==> config.mk <==
export PLATFORM = ihp-sg13g2
export DESIGN_NAME = pc_sequencer_flat
export DESIGN_NICKNAME = d
export VERILOG_FILES = /design/src/rtl/pc_pkg.sv /design/src/rtl/pc_sequencer_if.sv /design/src/rtl/pc_ras.sv /design/src/rtl/pc_sequencer.sv /design/src/flat_wrapper.sv
export SDC_FILE = /design/constraint.sdc
export NUM_CORES = 1
export LEC_CHECK = 0
export BUFFER_PORTS_ARGS = -buffer_cell sg13g2_buf_2
export CAP_MARGIN = 20
export CORE_MARGIN = 20
export CORE_UTILIZATION = 57
export DETAILED_ROUTE_END_ITERATION = 10
export HOLD_SLACK_MARGIN = 0.1
export PLACE_DENSITY_LB_ADDON = 0.25
export SETUP_SLACK_MARGIN = 0.2
export SLEW_MARGIN = 20
export SYNTH_ARGS = -nofsm -noshare
export SYNTH_HDL_FRONTEND = slang
export SYNTH_SLANG_ARGS = --single-unit
==> constraint.sdc <==
create_clock -name clk -period 3 [get_ports clk]
set_input_delay 0.45 -clock clk [delete_from_list [all_inputs] [get_ports clk]]
set_output_delay 0.45 -clock clk [all_outputs]
set_load 0.05 [all_outputs]
==> src/rtl/pc_pkg.sv <==
// Shared types and default sizes for the program-counter sequencer slice.
package pc_pkg;

   typedef enum logic [1:0] {
      IDLE = 2'd0,
      RUN  = 2'd1,
      HALT = 2'd2
   } pc_state_t;

   localparam int PC_W_DEF      = 16;
   localparam int OFF_W_DEF     = 8;
   localparam int RAS_DEPTH_DEF = 4;

endpackage : pc_pkg

==> src/rtl/pc_sequencer_if.sv <==
// Control/address bundle between the control decoder (master) and the
// program-counter sequencer (slave).
interface pc_sequencer_if
   import pc_pkg::*;
#(
   parameter int PC_W  = PC_W_DEF,
   parameter int OFF_W = OFF_W_DEF
);

   logic             start;
   logic             stall;
   logic             halt_req;
   logic             branch_en;
   logic             branch_abs;
   logic [PC_W-1:0]  branch_target;
   logic [OFF_W-1:0] branch_off;
   logic             call;
   logic             ret;
   logic [PC_W-1:0]  pc;
   logic             running;
   logic             halt;
   logic             fault;

   modport master (
      output start, stall, halt_req, branch_en, branch_abs,
             branch_target, branch_off, call, ret,
      input  pc, running, halt, fault
   );

   modport slave (
      input  start, stall, halt_req, branch_en, branch_abs,
             branch_target, branch_off, call, ret,
      output pc, running, halt, fault
   );

endinterface : pc_sequencer_if

==> src/rtl/pc_ras.sv <==
// Return-address stack: DEPTH entries of W bits, synchronous reset.
// The parent never issues push and pop together; a push while full or a
// pop while empty is ignored here and reported by the parent.
module pc_ras
   import pc_pkg::*;
#(
   parameter int DEPTH = RAS_DEPTH_DEF,
   parameter int W     = PC_W_DEF
) (
   input  logic         clk,
   input  logic         reset,
   input  logic         push,
   input  logic         pop,
   input  logic [W-1:0] push_data,
   output logic [W-1:0] top,
   output logic         full,
   output logic         empty
);

   localparam int IDX_W = $clog2(DEPTH);
   localparam int CNT_W = IDX_W + 1;

   logic [W-1:0]     mem [DEPTH];
   logic [CNT_W-1:0] count;
   logic [IDX_W-1:0] top_idx;

   assign full    = (count == CNT_W'(DEPTH));
   assign empty   = (count == '0);
   assign top_idx = count[IDX_W-1:0] - IDX_W'(1);
   assign top     = mem[top_idx];

   // Occupancy count; reset empties the stack.
   always_ff @(posedge clk) begin
      // NOTE: sequential state uses non-blocking assignments so every
      // register samples the pre-edge values of its neighbours.
      if (reset) begin
         count <= '0;
      end else if (push && !full) begin
         count <= count + CNT_W'(1);
      end else if (pop && !empty) begin
         count <= count - CNT_W'(1);
      end
   end

   // Entry storage, written on accepted pushes.
   always_ff @(posedge clk) begin
      // NOTE: the storage array is deliberately not reset; entries above
      // the count are never read, so clearing them would only cost logic.
      if (push && !full) begin
         mem[count[IDX_W-1:0]] <= push_data;
      end
   end

endmodule : pc_ras

==> src/rtl/pc_sequencer.sv <==
// Program-counter sequencer for the instruction-fetch front end.
// Optional return-address stack enabled by defining PC_RAS_EN; without it
// call acts as a plain branch, ret is ignored and fault stays low.
module pc_sequencer
   import pc_pkg::*;
#(
   parameter int              PC_W       = PC_W_DEF,
   parameter int              OFF_W      = OFF_W_DEF,
   parameter int              RAS_DEPTH  = RAS_DEPTH_DEF,
   parameter logic [PC_W-1:0] START_ADDR = '0
) (
   input  logic           clk,
   input  logic           reset,
   pc_sequencer_if.slave  bus
);

   if (RAS_DEPTH < 2 || (RAS_DEPTH & (RAS_DEPTH - 1)) != 0) begin : g_bad_depth
      $error("pc_sequencer: RAS_DEPTH must be a power of two >= 2");
   end
   if (OFF_W > PC_W) begin : g_bad_off
      $error("pc_sequencer: OFF_W must not exceed PC_W");
   end

   pc_state_t       state_q;
   logic [PC_W-1:0] pc_q;
   logic            running_q;
   logic            halt_q;
   logic [PC_W-1:0] pc_plus1;
   logic [PC_W-1:0] off_ext;
   logic [PC_W-1:0] target;
   logic [PC_W-1:0] pc_next;
   logic            advance;

   // Offset is sign-extended; all sums wrap modulo 2^PC_W.
   assign pc_plus1 = pc_q + PC_W'(1);
   assign off_ext  = PC_W'(signed'(bus.branch_off));
   assign target   = bus.branch_abs ? bus.branch_target : (pc_q + off_ext);
   assign advance  = (state_q == RUN) && !bus.halt_req && !bus.stall;

`ifdef PC_RAS_EN
   logic            fault_q;
   logic            ras_push;
   logic            ras_pop;
   logic            ras_err;
   logic [PC_W-1:0] ras_top;
   logic            ras_full;
   logic            ras_empty;

   pc_ras #(
      .DEPTH (RAS_DEPTH),
      .W     (PC_W)
   ) u_ras (
      .clk       (clk),
      .reset     (reset),
      .push      (ras_push),
      .pop       (ras_pop),
      .push_data (pc_plus1),
      .top       (ras_top),
      .full      (ras_full),
      .empty     (ras_empty)
   );

   // Next PC and stack requests in RUN: ret beats branch, branch beats +1.
   always_comb begin
      // NOTE: every always_comb output gets a default first so no path
      // leaves it unassigned and infers a latch.
      pc_next  = pc_plus1;
      ras_push = 1'b0;
      ras_pop  = 1'b0;
      ras_err  = 1'b0;
      if (bus.ret) begin
         if (ras_empty) begin
            ras_err = advance;
         end else begin
            pc_next = ras_top;
            ras_pop = advance;
         end
      end else if (bus.branch_en) begin
         pc_next = target;
         if (bus.call) begin
            ras_push = advance && !ras_full;
            ras_err  = advance && ras_full;
         end
      end
   end

   assign bus.fault = fault_q;
`else
   // Next PC in RUN without a stack: call is a plain branch, ret ignored.
   always_comb begin
      pc_next = pc_plus1;
      if (bus.branch_en) begin
         pc_next = target;
      end
   end

   assign bus.fault = 1'b0;
`endif

   // Control FSM with registered pc, running, halt and fault.
   always_ff @(posedge clk) begin
      if (reset) begin
         state_q   <= IDLE;
         pc_q      <= START_ADDR;
         running_q <= 1'b0;
         halt_q    <= 1'b0;
`ifdef PC_RAS_EN
         fault_q   <= 1'b0;
`endif
      end else begin
         unique case (state_q)
            IDLE: begin
               if (bus.start) begin
                  state_q   <= RUN;
                  running_q <= 1'b1;
               end
            end
            RUN: begin
               if (bus.halt_req) begin
                  state_q   <= HALT;
                  running_q <= 1'b0;
                  halt_q    <= 1'b1;
               end else if (advance) begin
                  pc_q <= pc_next;
`ifdef PC_RAS_EN
                  if (ras_err) begin
                     fault_q <= 1'b1;
                  end
`endif
               end
            end
            HALT: begin
               state_q <= HALT;
            end
            default: begin
               state_q   <= IDLE;
               running_q <= 1'b0;
               halt_q    <= 1'b0;
            end
         endcase
      end
   end

   assign bus.pc      = pc_q;
   assign bus.running = running_q;
   assign bus.halt    = halt_q;

endmodule : pc_sequencer

==> src/flat_wrapper.sv <==
// flat-port wrapper written by rule: the top's interface ports become plain ports
module pc_sequencer_flat import pc_pkg::*;
#(
   parameter int              PC_W       = PC_W_DEF,
   parameter int              OFF_W      = OFF_W_DEF,
   parameter int              RAS_DEPTH  = RAS_DEPTH_DEF,
   parameter logic [PC_W-1:0] START_ADDR = '0
)
  (clk, reset, bus_start, bus_stall, bus_halt_req, bus_branch_en, bus_branch_abs, bus_branch_target, bus_branch_off, bus_call, bus_ret, bus_pc, bus_running, bus_halt, bus_fault);
  pc_sequencer_if #(.PC_W(PC_W), .OFF_W(OFF_W)) bus_i ();
  input  logic clk;
  input  logic reset;
  input wire logic [$bits(bus_i.start)-1:0] bus_start;
  input wire logic [$bits(bus_i.stall)-1:0] bus_stall;
  input wire logic [$bits(bus_i.halt_req)-1:0] bus_halt_req;
  input wire logic [$bits(bus_i.branch_en)-1:0] bus_branch_en;
  input wire logic [$bits(bus_i.branch_abs)-1:0] bus_branch_abs;
  input wire logic [$bits(bus_i.branch_target)-1:0] bus_branch_target;
  input wire logic [$bits(bus_i.branch_off)-1:0] bus_branch_off;
  input wire logic [$bits(bus_i.call)-1:0] bus_call;
  input wire logic [$bits(bus_i.ret)-1:0] bus_ret;
  output wire logic [$bits(bus_i.pc)-1:0] bus_pc;
  output wire logic [$bits(bus_i.running)-1:0] bus_running;
  output wire logic [$bits(bus_i.halt)-1:0] bus_halt;
  output wire logic [$bits(bus_i.fault)-1:0] bus_fault;
  assign bus_i.start = bus_start;
  assign bus_i.stall = bus_stall;
  assign bus_i.halt_req = bus_halt_req;
  assign bus_i.branch_en = bus_branch_en;
  assign bus_i.branch_abs = bus_branch_abs;
  assign bus_i.branch_target = bus_branch_target;
  assign bus_i.branch_off = bus_branch_off;
  assign bus_i.call = bus_call;
  assign bus_i.ret = bus_ret;
  assign bus_pc = bus_i.pc;
  assign bus_running = bus_i.running;
  assign bus_halt = bus_i.halt;
  assign bus_fault = bus_i.fault;
  pc_sequencer #(.PC_W(PC_W), .OFF_W(OFF_W), .RAS_DEPTH(RAS_DEPTH), .START_ADDR(START_ADDR)) u_core (.clk(clk), .reset(reset), .bus(bus_i));
endmodule
==> flow_summary.rst, run 1 <==
.. list-table::
   :header-rows: 1

   * - Metric
     - Value
   * - Result of the run
     - complete, no violations
   * - Number of hold buffers added after CTS
     - 0
   * - Critical path capture point type
     - flip-flop
   * - Largest net degree at the start of global routing
     - 9
   * - Tightest Pin Transition
     - just under 500 ps
   * - Longest individual stage delay on the worst path
     - about 450 ps
   * - Wire length of the first global-routing pass
     - 13990 um
   * - Count of unique library cells instantiated by Yosys
     - 35
   * - Buffers plus inverters on the worst setup path
     - 2
   * - Via-to-Cell Ratio
     - between 6 and 7
   * - Combined flip-flop and latch cell area
     - 979.8 um^2
   * - CP startpoint kind
     - primary input
   * - Sequential power share
     - between 60% and 70%
   * - Mean routed wirelength per cell
     - 22.27 um
   * - DRC violations left
     - 0
   * - Max clock buf depth
     - 2
   * - Clock transition at the registers of the reported paths
     - 40 ps
   * - Worst path required time
     - ~3000 ps
   * - Start-to-end type of the worst setup path
     - primary input to flip-flop
   * - Clk root buf
     - buf_4
   * - Most frequent cell on the critical path
     - a221oi_1
   * - Leakage power
     - 146.1 nW
   * - Vias
     - 2377
   * - Final-layout setup total negative slack
     - 0 ps
   * - Metal4 wire length
     - about 420 um
   * - Cells traversed along the worst timing path
     - buf_2 > a22oi_1 > a221oi_1 > or4_1 > a221oi_1 > buf_1 > mux2_2 > mux2_1 > or2_1
   * - Syn-to-layout area delta
     - 12.24%
   * - Most area-hungry cell type in the Yosys netlist
     - dfrbpq_1
   * - Most frequent cells after synthesis
     - 33 x nor2_1, 30 x nand2_1, 29 x o21ai_1
   * - Data arrival time at the worst-slack endpoint
     - 2220 ps
   * - Number of failing setup endpoints in the final timing report
     - 0
   * - Die area
     - 0.01517 mm^2
   * - Count of nets left with antenna violations after detail routing
     - 0
   * - Worst Path Max Fanout
     - 8
   * - Final wirelength
     - 8620 um
   * - Width of the die
     - ~120 um
   * - Maximum achievable frequency
     - 0.4679 GHz
   * - Number of inserted filler cells in the final layout
     - 382
   * - Chip height
     - approximately 120 um
   * - Ys Warns
     - 1
   * - Period utilisation layout
     - a little under three quarters
   * - Pins over their slew limit
     - 0
   * - Total number of nets in the final design
     - approximately 420
   * - Final Skew
     - 6.259 ps
   * - Area share of the leading cell type in the synthesized netlist
     - 24.84%
   * - CTS Buf Count
     - 5
   * - Power dissipated by switching net loads
     - 0.0001454 W
   * - Fraction of final layout cells with drive strength greater than 1
     - between 10% and 20%
   * - # H-tree levels
     - 2
   * - TAP cells
     - 0
   * - Worst reg2reg path depth
     - 8
   * - Cells taking the most area after synthesis
     - dfrbpq_1 25%, o21ai_1 6.7%, a21oi_1 6.2%, nor2_1 6.1%, nand2_1 5.5%
   * - Power density relative to cell area
     - between 100 and 150 mW/mm^2
   * - Number of cells produced by synthesis
     - about 310
   * - Synthesized area per cell
     - 12.56 um^2
   * - Post-CTS setup-driven buffer insertion count
     - 0
   * - Starting utilization of the core area
     - 60.19%
   * - Max-cap viol count
     - 0
   * - Switching share of power
     - a little under a quarter
   * - Footprint of the multi-input gates
     - 0.002509 mm^2
   * - IO buf count
     - 48
   * - Via count of the first global-routing pass
     - 2290
   * - Number of stages on the worst setup path
     - 9
   * - Min Clock Period, post-route
     - 2137 ps
   * - Core outline area
     - 0.006554 mm^2
   * - Later-pin clock latency in the skew report
     - 190 ps
   * - Max-fanout violation count
     - 0
   * - RSZ-0062 raised after global routing
     - no
   * - Routed length on Metal3
     - 3882 um
   * - Sequential area share after synthesis
     - 24.84%
   * - I/O Pins
     - 52
   * - Largest vdd supply drop
     - 1653 uV
   * - Part of the power in combinational logic
     - 20.1%
   * - Main flop type after synthesis
     - dfrbpq_1
   * - Hold path cells
     - 2
   * - Post-detailed-placement half-perimeter wirelength
     - 7041 um
   * - Antenna Cells
     - 0
   * - Dominant delay contributor by cell family on the critical path
     - compound AO/OA/AOI/OAI gates
   * - Post-synthesis cell area
     - 0.003945 mm^2
   * - Type of the worst min-delay path
     - flip-flop to flip-flop
   * - Cell internal pwr
     - about 0.00048 W
   * - Post-Route Hold Slack
     - 311.4 ps
   * - Overall global routing resource usage
     - 7.790%
   * - First-pass iteration count of the detailed router
     - 4
   * - Clock sink total
     - 20
   * - Crit-path slowest cell
     - a221oi_1
   * - Post-cts sizing count
     - 0
   * - Post-route Metal2 wirelength
     - about 4300 um
   * - Final estimated routing congestion in global placement
     - between 0.5 and 0.6
   * - TritonCTS clock tree
     - built
   * - Slew margin rel.
     - 80.30%
   * - Most common cell in the synthesized netlist
     - nor2_1
   * - Initial DRC count
     - 114
   * - Final Hold Vio Count
     - 0
   * - Global route overflow
     - 0
   * - Clock Power Share
     - 19.7%
   * - Number of core rows
     - 21
   * - Initial antenna violation count
     - 0
   * - Number of synthesized register bits
     - 20
-- final cells by class --
class	count	share of cell area (%)
Clock buffer	5	1.639
Inverter	16	2.008
Multi-Input combinational cell	251	56.68
Sequential cell	20	22.13
Tie cell	21	3.443
Timing Repair Buffer	74	14.10
-- power groups by stage --
stage               Clock [W]  Combinational [W]  Sequential, W
CTS                  0.000129           0.000126       0.000379
finish               0.000124           0.000127       0.000379
floorplan                   0          0.0000803       0.000395
detailed placement          0           0.000125       0.000384
global route         0.000137           0.000139       0.000380
global placement            0           0.000122       0.000383
-- final timing paths --
path         slack, ps                           from                              to
max                860              bus_branch_off[1]  u_core.bus.pc[13]$_SDFFE_PP0P_
min                310   u_core.bus.halt$_SDFFE_PP0P_    u_core.bus.halt$_SDFFE_PP0P_
max reg2reg        960  u_core.bus.pc[1]$_SDFFE_PP0P_  u_core.bus.pc[13]$_SDFFE_PP0P_
min reg2reg        310   u_core.bus.halt$_SDFFE_PP0P_    u_core.bus.halt$_SDFFE_PP0P_
-- state kept, by name, summed over array words and instances, names as in the netlist --
signal / count
u_core.bus.halt: 1
u_core.bus.pc: 16
u_core.bus.running: 1
u_core.state_q: 2
-- logic make-up after synthesis --
kind of cell	Yosys count	synth area share, %
AOI/OAI and AO/OA	85	22.16
xor gates and xnor gates	12	4.416
buffers and inverters	41	11.18
DFF	20	24.84
muxes	9	4.416
other	2	0.3680
and+or+nand+nor	145	32.62
-- worst min-delay path, cell delays in order, from the launching register on --
cell and delay [ps]:
dfrbpq_1 180, inv_1 40, a221oi_1 60
-- routing by layer --
layer,up-vias,global-route usage (%),part of all wire [%]
Metal1,1243,-,-
Metal3,73,11.72,45
Metal2,1061,20.57,50
Metal4,0,0,4.9
Metal5,-,0,0
-- stage by stage --
stage | instance area [um^2] | util, % | total power, W | setup slack [ps] | cells
floorplan | 4082 | - | 0.0004749 | 1172 | 333
global placement | 4355 | 66.45 | 0.0005055 | 627.9 | 382
detailed placement | 4355 | 66.45 | 0.0005090 | 634.0 | 382
CTS | 4427 | 67.55 | 0.0006346 | 829.7 | 387
global route | 4427 | 67.55 | 0.0006565 | 674.8 | 387
finish | 4427 | 67.55 | 0.0006302 | 862.8 | 387
-- placed cells by master, fill, tap and decap left out, drive strengths merged, types with 9 or more instances in the layout --
cell type / instances
dfrbpq: 20
nor3: 18
o21ai: 29
nand2: 30
or2: 9
nand3: 10
a221oi: 10
a21oi: 27
tiehi: 20
inv: 16
mux2: 9
nor2: 33
a22oi: 11
buf: 79
and2: 10
Note: power is estimated with default switching activity, not from simulation.
==> run 2: changes to the inputs <==
- CORE_UTILIZATION: 57 -> 52
- clock period: 3 -> 1.9 ns (I/O delays scaled with it)
==> run 2 against run 1 <==
  * Hold slack lost 4.6 ps
  * Die area increased by 6.4%
  * Cell area up 3.6%
  * Via count is 2.1% higher
  * Non-clock buffer count up 17
  * Global-route usage down 0.27 points
==> flow_summary.rst, run 2 (synthesized netlist as in run 1, its figures left out) <==
.. list-table::
   :header-rows: 1

   * - Metric
     - Value
   * - Result of the run
     - complete, no violations
   * - Crit-path slowest cell
     - or4_1
   * - CP startpoint kind
     - flip-flop
   * - Worst reg2reg path depth
     - 9
   * - Total number of nets in the final design
     - 439
   * - Later-pin clock latency in the skew report
     - between 150 and 200 ps
   * - Final Skew
     - 3.020 ps
   * - Buffers plus inverters on the worst setup path
     - 2
   * - Die area
     - 0.01615 mm^2
   * - Tightest Pin Transition
     - 260.3 ps
   * - Initial antenna violation count
     - 0
   * - Cells traversed along the worst timing path
     - a22oi_1 > a221oi_1 > or4_1 > a221oi_1 > buf_2 > buf_1 > mux2_2 > mux2_1 > or2_1
   * - # H-tree levels
     - 2
   * - Maximum achievable frequency
     - 0.5970 GHz
   * - Pins over their slew limit
     - 0
   * - Mean routed wirelength per cell
     - between 20 and 25 um
   * - HP Start
     - u_core.bus.halt$_SDFFE_PP0P_
   * - Type of the worst min-delay path
     - flip-flop to flip-flop
   * - Data arrival time at the worst-slack endpoint
     - 1760 ps
   * - Final critical-path setup slack
     - approximately 230 ps
   * - Largest net degree at the start of global routing
     - 9
   * - Fraction of final layout cells with drive strength greater than 1
     - 16.50%
   * - Start-to-end type of the worst setup path
     - flip-flop to flip-flop
   * - IO buf count
     - 48
   * - Number of core rows
     - 22
   * - Critical path capture point type
     - flip-flop
   * - RSZ-0062 raised after global routing
     - yes
   * - Vias
     - 2427
   * - Most frequent cells in the layout
     - 50 x buf_2, 42 x buf_1, 33 x nor2_1
   * - Global route overflow
     - 0
   * - Non-Filler Instances
     - 406
   * - Chip height
     - 127.1 um
   * - Clk root buf
     - buf_4
   * - Post-detailed-placement half-perimeter wirelength
     - 7041 um
   * - Dominant delay contributor by cell family on the critical path
     - compound AO/OA/AOI/OAI gates
   * - Worst Path Max Fanout
     - 6
   * - Max clock buf depth
     - 2
   * - Period utilisation layout
     - 88.15%
   * - R2R Setup Slk
     - 230 ps
   * - Initial DRC count
     - between 100 and 150
   * - Core outline area
     - 0.007225 mm^2
   * - Max-cap viol count
     - 0
   * - Post-Place Cells
     - 386
   * - Via count of the first global-routing pass
     - 2334
   * - CTS Buf Count
     - 5
   * - TAP cells
     - 0
   * - Leakage power
     - 179.8 nW
   * - Syn-to-layout area delta
     - 16.33%
   * - Via-to-Cell Ratio
     - approximately 6
   * - Final-layout setup total negative slack
     - 0 ps
   * - Slew margin rel.
     - 89.62%
   * - Final Hold Vio Count
     - 0
   * - Total Power Consumption
     - 0.001012 W
   * - Number of failing setup endpoints in the final timing report
     - 0
   * - Wire length of the first global-routing pass
     - 13900 um
   * - TritonCTS clock tree
     - built
   * - Longest individual stage delay on the worst path
     - 260 ps
   * - Hold path cells
     - 2
   * - Most frequent cell on the critical path
     - a221oi_1
   * - RR Endpoint
     - u_core.bus.pc[13]$_SDFFE_PP0P_
   * - Core utilization of the finished layout
     - 63.51%
   * - Clock sink total
     - 20
   * - Starting utilization of the core area
     - 54.60%
   * - Placement-stage worst setup slack
     - 8.886 ps
   * - Worst path required time
     - 1980 ps
   * - Width of the die
     - 127.1 um
   * - Antenna Cells
     - 0
   * - Max-fanout violation count
     - 0
   * - I/O Pins
     - between 50 and 60
   * - Min Clock Period, post-route
     - between 1500 and 2000 ps
   * - Final wirelength
     - 8912 um
   * - Worst Hold End
     - u_core.bus.halt$_SDFFE_PP0P_
   * - DRC violations left
     - 0
   * - Number of flip-flops under the largest register name
     - 16
   * - Origin of the critical flop-to-flop path
     - u_core.bus.pc[1]$_SDFFE_PP0P_
   * - Overall global routing resource usage
     - approximately 7.5%
   * - Clock transition at the registers of the reported paths
     - 40 ps
   * - Most common cell after layout, fill and taps aside
     - buf_2
   * - Final estimated routing congestion in global placement
     - 0.5054
   * - Power density relative to cell area
     - 220.6 mW/mm^2
   * - Count of nets left with antenna violations after detail routing
     - 0
   * - First-pass iteration count of the detailed router
     - 4
   * - Largest vdd supply drop
     - about 3000 uV
## run 2: cell types whose count changed in the layout (fill, tap and decap cells not counted)
cell / delta
buf_1: +16
buf_2: +2
dfrbpq_1: -2
dfrbpq_2: +2
buf_8: +1
## run 2: repair_timing
item,4_1_cts,5_1_grt
setup buffers,4,9
hold buffers,0,0
pin swaps,3,6
resized for setup,0,2
cloned,0,0
endpoints found under the setup margin,2,7
hold endpoints to repair,0,0
## run 2: final cells by class
type / instances / area (um^2)
Clock buffer: 7 / 87.09
Fill cell: 420 / 2636
Inverter: 16 / 88.91
Multi-Input combinational cell: 251 / 2509
Sequential cell: 20 / 983.4
Tie cell: 21 / 152.4
Timing Repair Buffer: 91 / 767.5
## run 2: power by group
part           switching, W  internal, W
logic              0.000120    0.0000833
clock network      0.000100     0.000109
registers         0.0000117     0.000588
## run 2: worst max-delay path by stage
stage                                   from                        endpoint  slack, ps  cells after the start
2_1_floorplan  u_core.bus.pc[1]$_SDFFE_PP0P_   u_core.bus.pc[8]$_SDFFE_PP0P_        190                      9
3_3_place_gp               bus_branch_off[0]   u_core.bus.pc[9]$_SDFFE_PP0P_         40                     10
3_5_place_dp               bus_branch_off[0]   u_core.bus.pc[9]$_SDFFE_PP0P_          9                     10
4_1_cts        u_core.bus.pc[0]$_SDFFE_PP0P_   u_core.bus.pc[9]$_SDFFE_PP0P_        210                      9
5_1_grt        u_core.bus.pc[1]$_SDFFE_PP0P_   u_core.bus.pc[9]$_SDFFE_PP0P_        110                      9
6_report       u_core.bus.pc[1]$_SDFFE_PP0P_  u_core.bus.pc[13]$_SDFFE_PP0P_        230                      9
## run 2: metal layers
layer,up-vias,global-route usage [%],wire length (um)
Metal5,-,0,0
Metal4,0,0.1183,395
Metal3,80,11.86,4016
Metal2,1065,19.01,4499
Metal1,1282,-,-
## run 2: tightest hold or removal path, delay by kind of cell, from the launching register on
family	cells	cell delay, ps
flip-flops	1	180
AO/OA/AOI/OAI	1	60
buffers and inverters	1	30
## run 2: stage by stage
step                instance area [um^2]  hold slack, ps
floorplan                           4086           336.0
global placement                    4391           293.1
detailed placement                  4391           296.1
CTS                                 4507           308.9
global route                        4589           313.5
finish                              4589           306.8
==> run 3: changes to the inputs <==
- REMOVE_ABC_BUFFERS: not set -> 1
==> run 3 against run 2 <==
  * Hold slack got worse by 51 ps
  * First-iteration DRC count increased by 26%
  * Via count increased by 2.8%
  * Register-to-register slack got worse by 50 ps
  * Non-clock buffer count increased by 5
  * Maximum frequency decreased by 2.8%
  * Die area unchanged
  * Combinational power increased by 2%
  * Sequential share of layout area decreased by 0.13 points
  * Clock power decreased by 3%
  * Cell count increased by 0.74%
  * Sequential cell count unchanged
  * Critical path type unchanged
==> flow_summary.rst, run 3 (synthesized netlist as in run 1, its figures left out) <==
.. list-table::
   :header-rows: 1

   * - Metric
     - Value
   * - Origin of the critical flop-to-flop path
     - u_core.bus.pc[1]$_SDFFE_PP0P_
   * - Most common cell after layout, fill and taps aside
     - buf_2
   * - Longest individual stage delay on the worst path
     - 210 ps
   * - Via-to-Cell Ratio
     - about 6.1
   * - Clock sink total
     - 20
   * - CP startpoint kind
     - flip-flop
   * - Start-to-end type of the worst setup path
     - flip-flop to flip-flop
   * - Dominant delay contributor by cell family on the critical path
     - buffers and inverters
   * - Number of inserted filler cells in the final layout
     - 430
   * - Number of flip-flops under the largest register name
     - 16
   * - Final Skew
     - 8.695 ps
   * - Part of the power in combinational logic
     - 20.5%
   * - Clock transition at the registers of the reported paths
     - 50 ps
   * - Result of the run
     - complete, no violations
   * - Antenna Cells
     - 0
   * - Worst Path Max Fanout
     - 5
   * - Pins over their slew limit
     - 0
   * - Period utilisation layout
     - 90.70%
   * - Final-layout setup total negative slack
     - 0 ps
   * - # H-tree levels
     - 2
   * - DRC violations left
     - 0
   * - Buffers plus inverters on the worst setup path
     - 10
   * - Global route overflow
     - 0
   * - Count of nets left with antenna violations after detail routing
     - 0
   * - Vias
     - 2494
   * - Final wirelength
     - around 9400 um
   * - Via count of the first global-routing pass
     - between 2000 and 2500
   * - Initial antenna violation count
     - 0
   * - Clk root buf
     - buf_4
   * - I/O Pins
     - 52
   * - Chip height
     - 127.1 um
   * - Die area
     - 0.01615 mm^2
   * - Mean routed wirelength per cell
     - 23.00 um
   * - Leakage power
     - 175.5 nW
   * - Number of hold buffers added after CTS
     - 0
   * - Post-detailed-placement half-perimeter wirelength
     - 7122 um
   * - Maximum achievable frequency
     - 0.5803 GHz
   * - Power dissipated by switching net loads
     - 0.0002402 W
   * - Final Hold Vio Count
     - 0
   * - Width of the die
     - 127.1 um
   * - Syn-to-layout area delta
     - 17.07%
   * - Min Clock Period, post-route
     - 1723 ps
   * - Worst path required time
     - 1970 ps
   * - HP Start
     - reset
   * - Wire length of the first global-routing pass
     - 14930 um
   * - Most frequent cell on the critical path
     - buf_1
   * - Post-detailed-placement cell area
     - 0.004373 mm^2
   * - Max clock buf depth
     - 2
   * - Power density relative to cell area
     - about 220 mW/mm^2
   * - RSZ-0062 raised after global routing
     - yes
   * - Data arrival time at the worst-slack endpoint
     - 1790 ps
   * - CTS Buf Count
     - 5
   * - Cell internal pwr
     - 0.0007687 W
   * - TAP cells
     - 0
   * - Type of the worst min-delay path
     - primary input to flip-flop
   * - Initial DRC count
     - 155
   * - Slew margin rel.
     - between 90% and 100%
   * - Core outline area
     - 0.007225 mm^2
   * - Post-Place Cells
     - 384
   * - Tightest Pin Transition
     - 243.8 ps
   * - Worst Setup SP
     - u_core.bus.pc[1]$_SDFFE_PP0P_
   * - Later-pin clock latency in the skew report
     - between 150 and 200 ps
   * - Cells traversed along the worst timing path
     - a22oi_1 > buf_1 > buf_1 > buf_2 > buf_2 > buf_1 > buf_1 > buf_1 > buf_1 > buf_1 > buf_2 > o21ai_1 > a21oi_1 > nand2b_1 > o21ai_1 > a21o_1 > a21oi_1
   * - Max-fanout violation count
     - 0
   * - Starting utilization of the core area
     - 54.60%
   * - Number of failing setup endpoints in the final timing report
     - 0
   * - Most frequent cells in the layout
     - 53 x buf_2, 41 x buf_1, 32 x nor2_1
   * - Number of core rows
     - 22
   * - Switching share of power
     - between 20% and 30%
   * - Largest vdd supply drop
     - 1726 uV
   * - TritonCTS clock tree
     - built
   * - First-pass iteration count of the detailed router
     - 4
   * - Clock Power Share
     - approximately a fifth
   * - Fraction of final layout cells with drive strength greater than 1
     - 17.60%
   * - Critical path capture point type
     - flip-flop
   * - Overall global routing resource usage
     - 7.987%
   * - Max-cap viol count
     - 0
   * - Non-Filler Instances
     - 409
   * - Total number of nets in the final design
     - 444
   * - Final estimated routing congestion in global placement
     - roughly 0.5
   * - IO buf count
     - 48
   * - Largest net degree at the start of global routing
     - 9
   * - Crit-path slowest cell
     - dfrbpq_2
   * - Post-route cell area
     - 0.004618 mm^2
   * - Sequential power share
     - 59.4%
==> run 3: changes by cell type in the layout (fill, tap and decap cells not counted), sizes merged <==
cell and change:
buf +3
==> run 3: final cells by class <==
| cell class | count | area (um^2) | share of cell area [%] |
|---|---|---|---|
| inverters | 16 | 88.91 | 1.925 |
| clock buffers | 5 | 72.58 | 1.572 |
| flip-flops and latches | 20 | 983.4 | 21.30 |
| multi-input cells | 251 | 2513 | 54.42 |
| repair buffers | 96 | 807.4 | 17.49 |
| tie cells | 21 | 152.4 | 3.301 |
==> run 3: worst paths after layout <==
| check | end | slack (ps) | cells past startpoint |
|---|---|---|---|
| min | u_core.state_q[1]$_SDFFE_PP0P_ | 260 | 2 |
| max | u_core.bus.pc[3]$_SDFFE_PP0P_ | 180 | 17 |
| max reg2reg | u_core.bus.pc[3]$_SDFFE_PP0P_ | 180 | 17 |
| min reg2reg | u_core.bus.halt$_SDFFE_PP0P_ | 300 | 2 |
==> run 3: power by group through the flow <==
stage	registers [W]	logic, W	clock network, W
2_1_floorplan	0.000626	0.0000987	0
3_3_place_gp	0.000606	0.000194	0
3_5_place_dp	0.000607	0.000198	0
4_1_cts	0.000599	0.000201	0.000206
5_1_grt	0.000600	0.000226	0.000222
6_report	0.000600	0.000207	0.000203
==> run 3: layer usage <==
metal	wire length, um	track usage, %	vias to the layer above
Metal1	-	-	1293
Metal2	5002	20.85	1113
Metal3	4009	12.19	88
Metal4	394	0	0
Metal5	0	0	-
==> run 3: per-stage QoR <==
stage	utilization (%)	power (W)	hold slack (ps)	setup slack [ps]
2_1_floorplan	-	0.0007247	328.0	-167.9
3_3_place_gp	60.52	0.0008002	293.7	35.63
3_5_place_dp	60.52	0.0008042	292.4	6.617
4_1_cts	62.66	0.001006	254.0	209.8
5_1_grt	63.91	0.001049	258.2	56.02
6_report	63.91	0.001009	255.8	176.7
==> run 3: repair_timing <==
action | in CTS | in global routing
setup endpoints to repair | 5 | 11
pin swaps | 2 | 8
resized for setup | 0 | 7
setup buffers | 11 | 9
==> run 3: worst reg2reg max path: cells and delay by family, from the launching register on <==
family          cells  stage delay, ps
buf+inv            10             700
compound gates      6             590
flops               1             210
simple gates        1             100
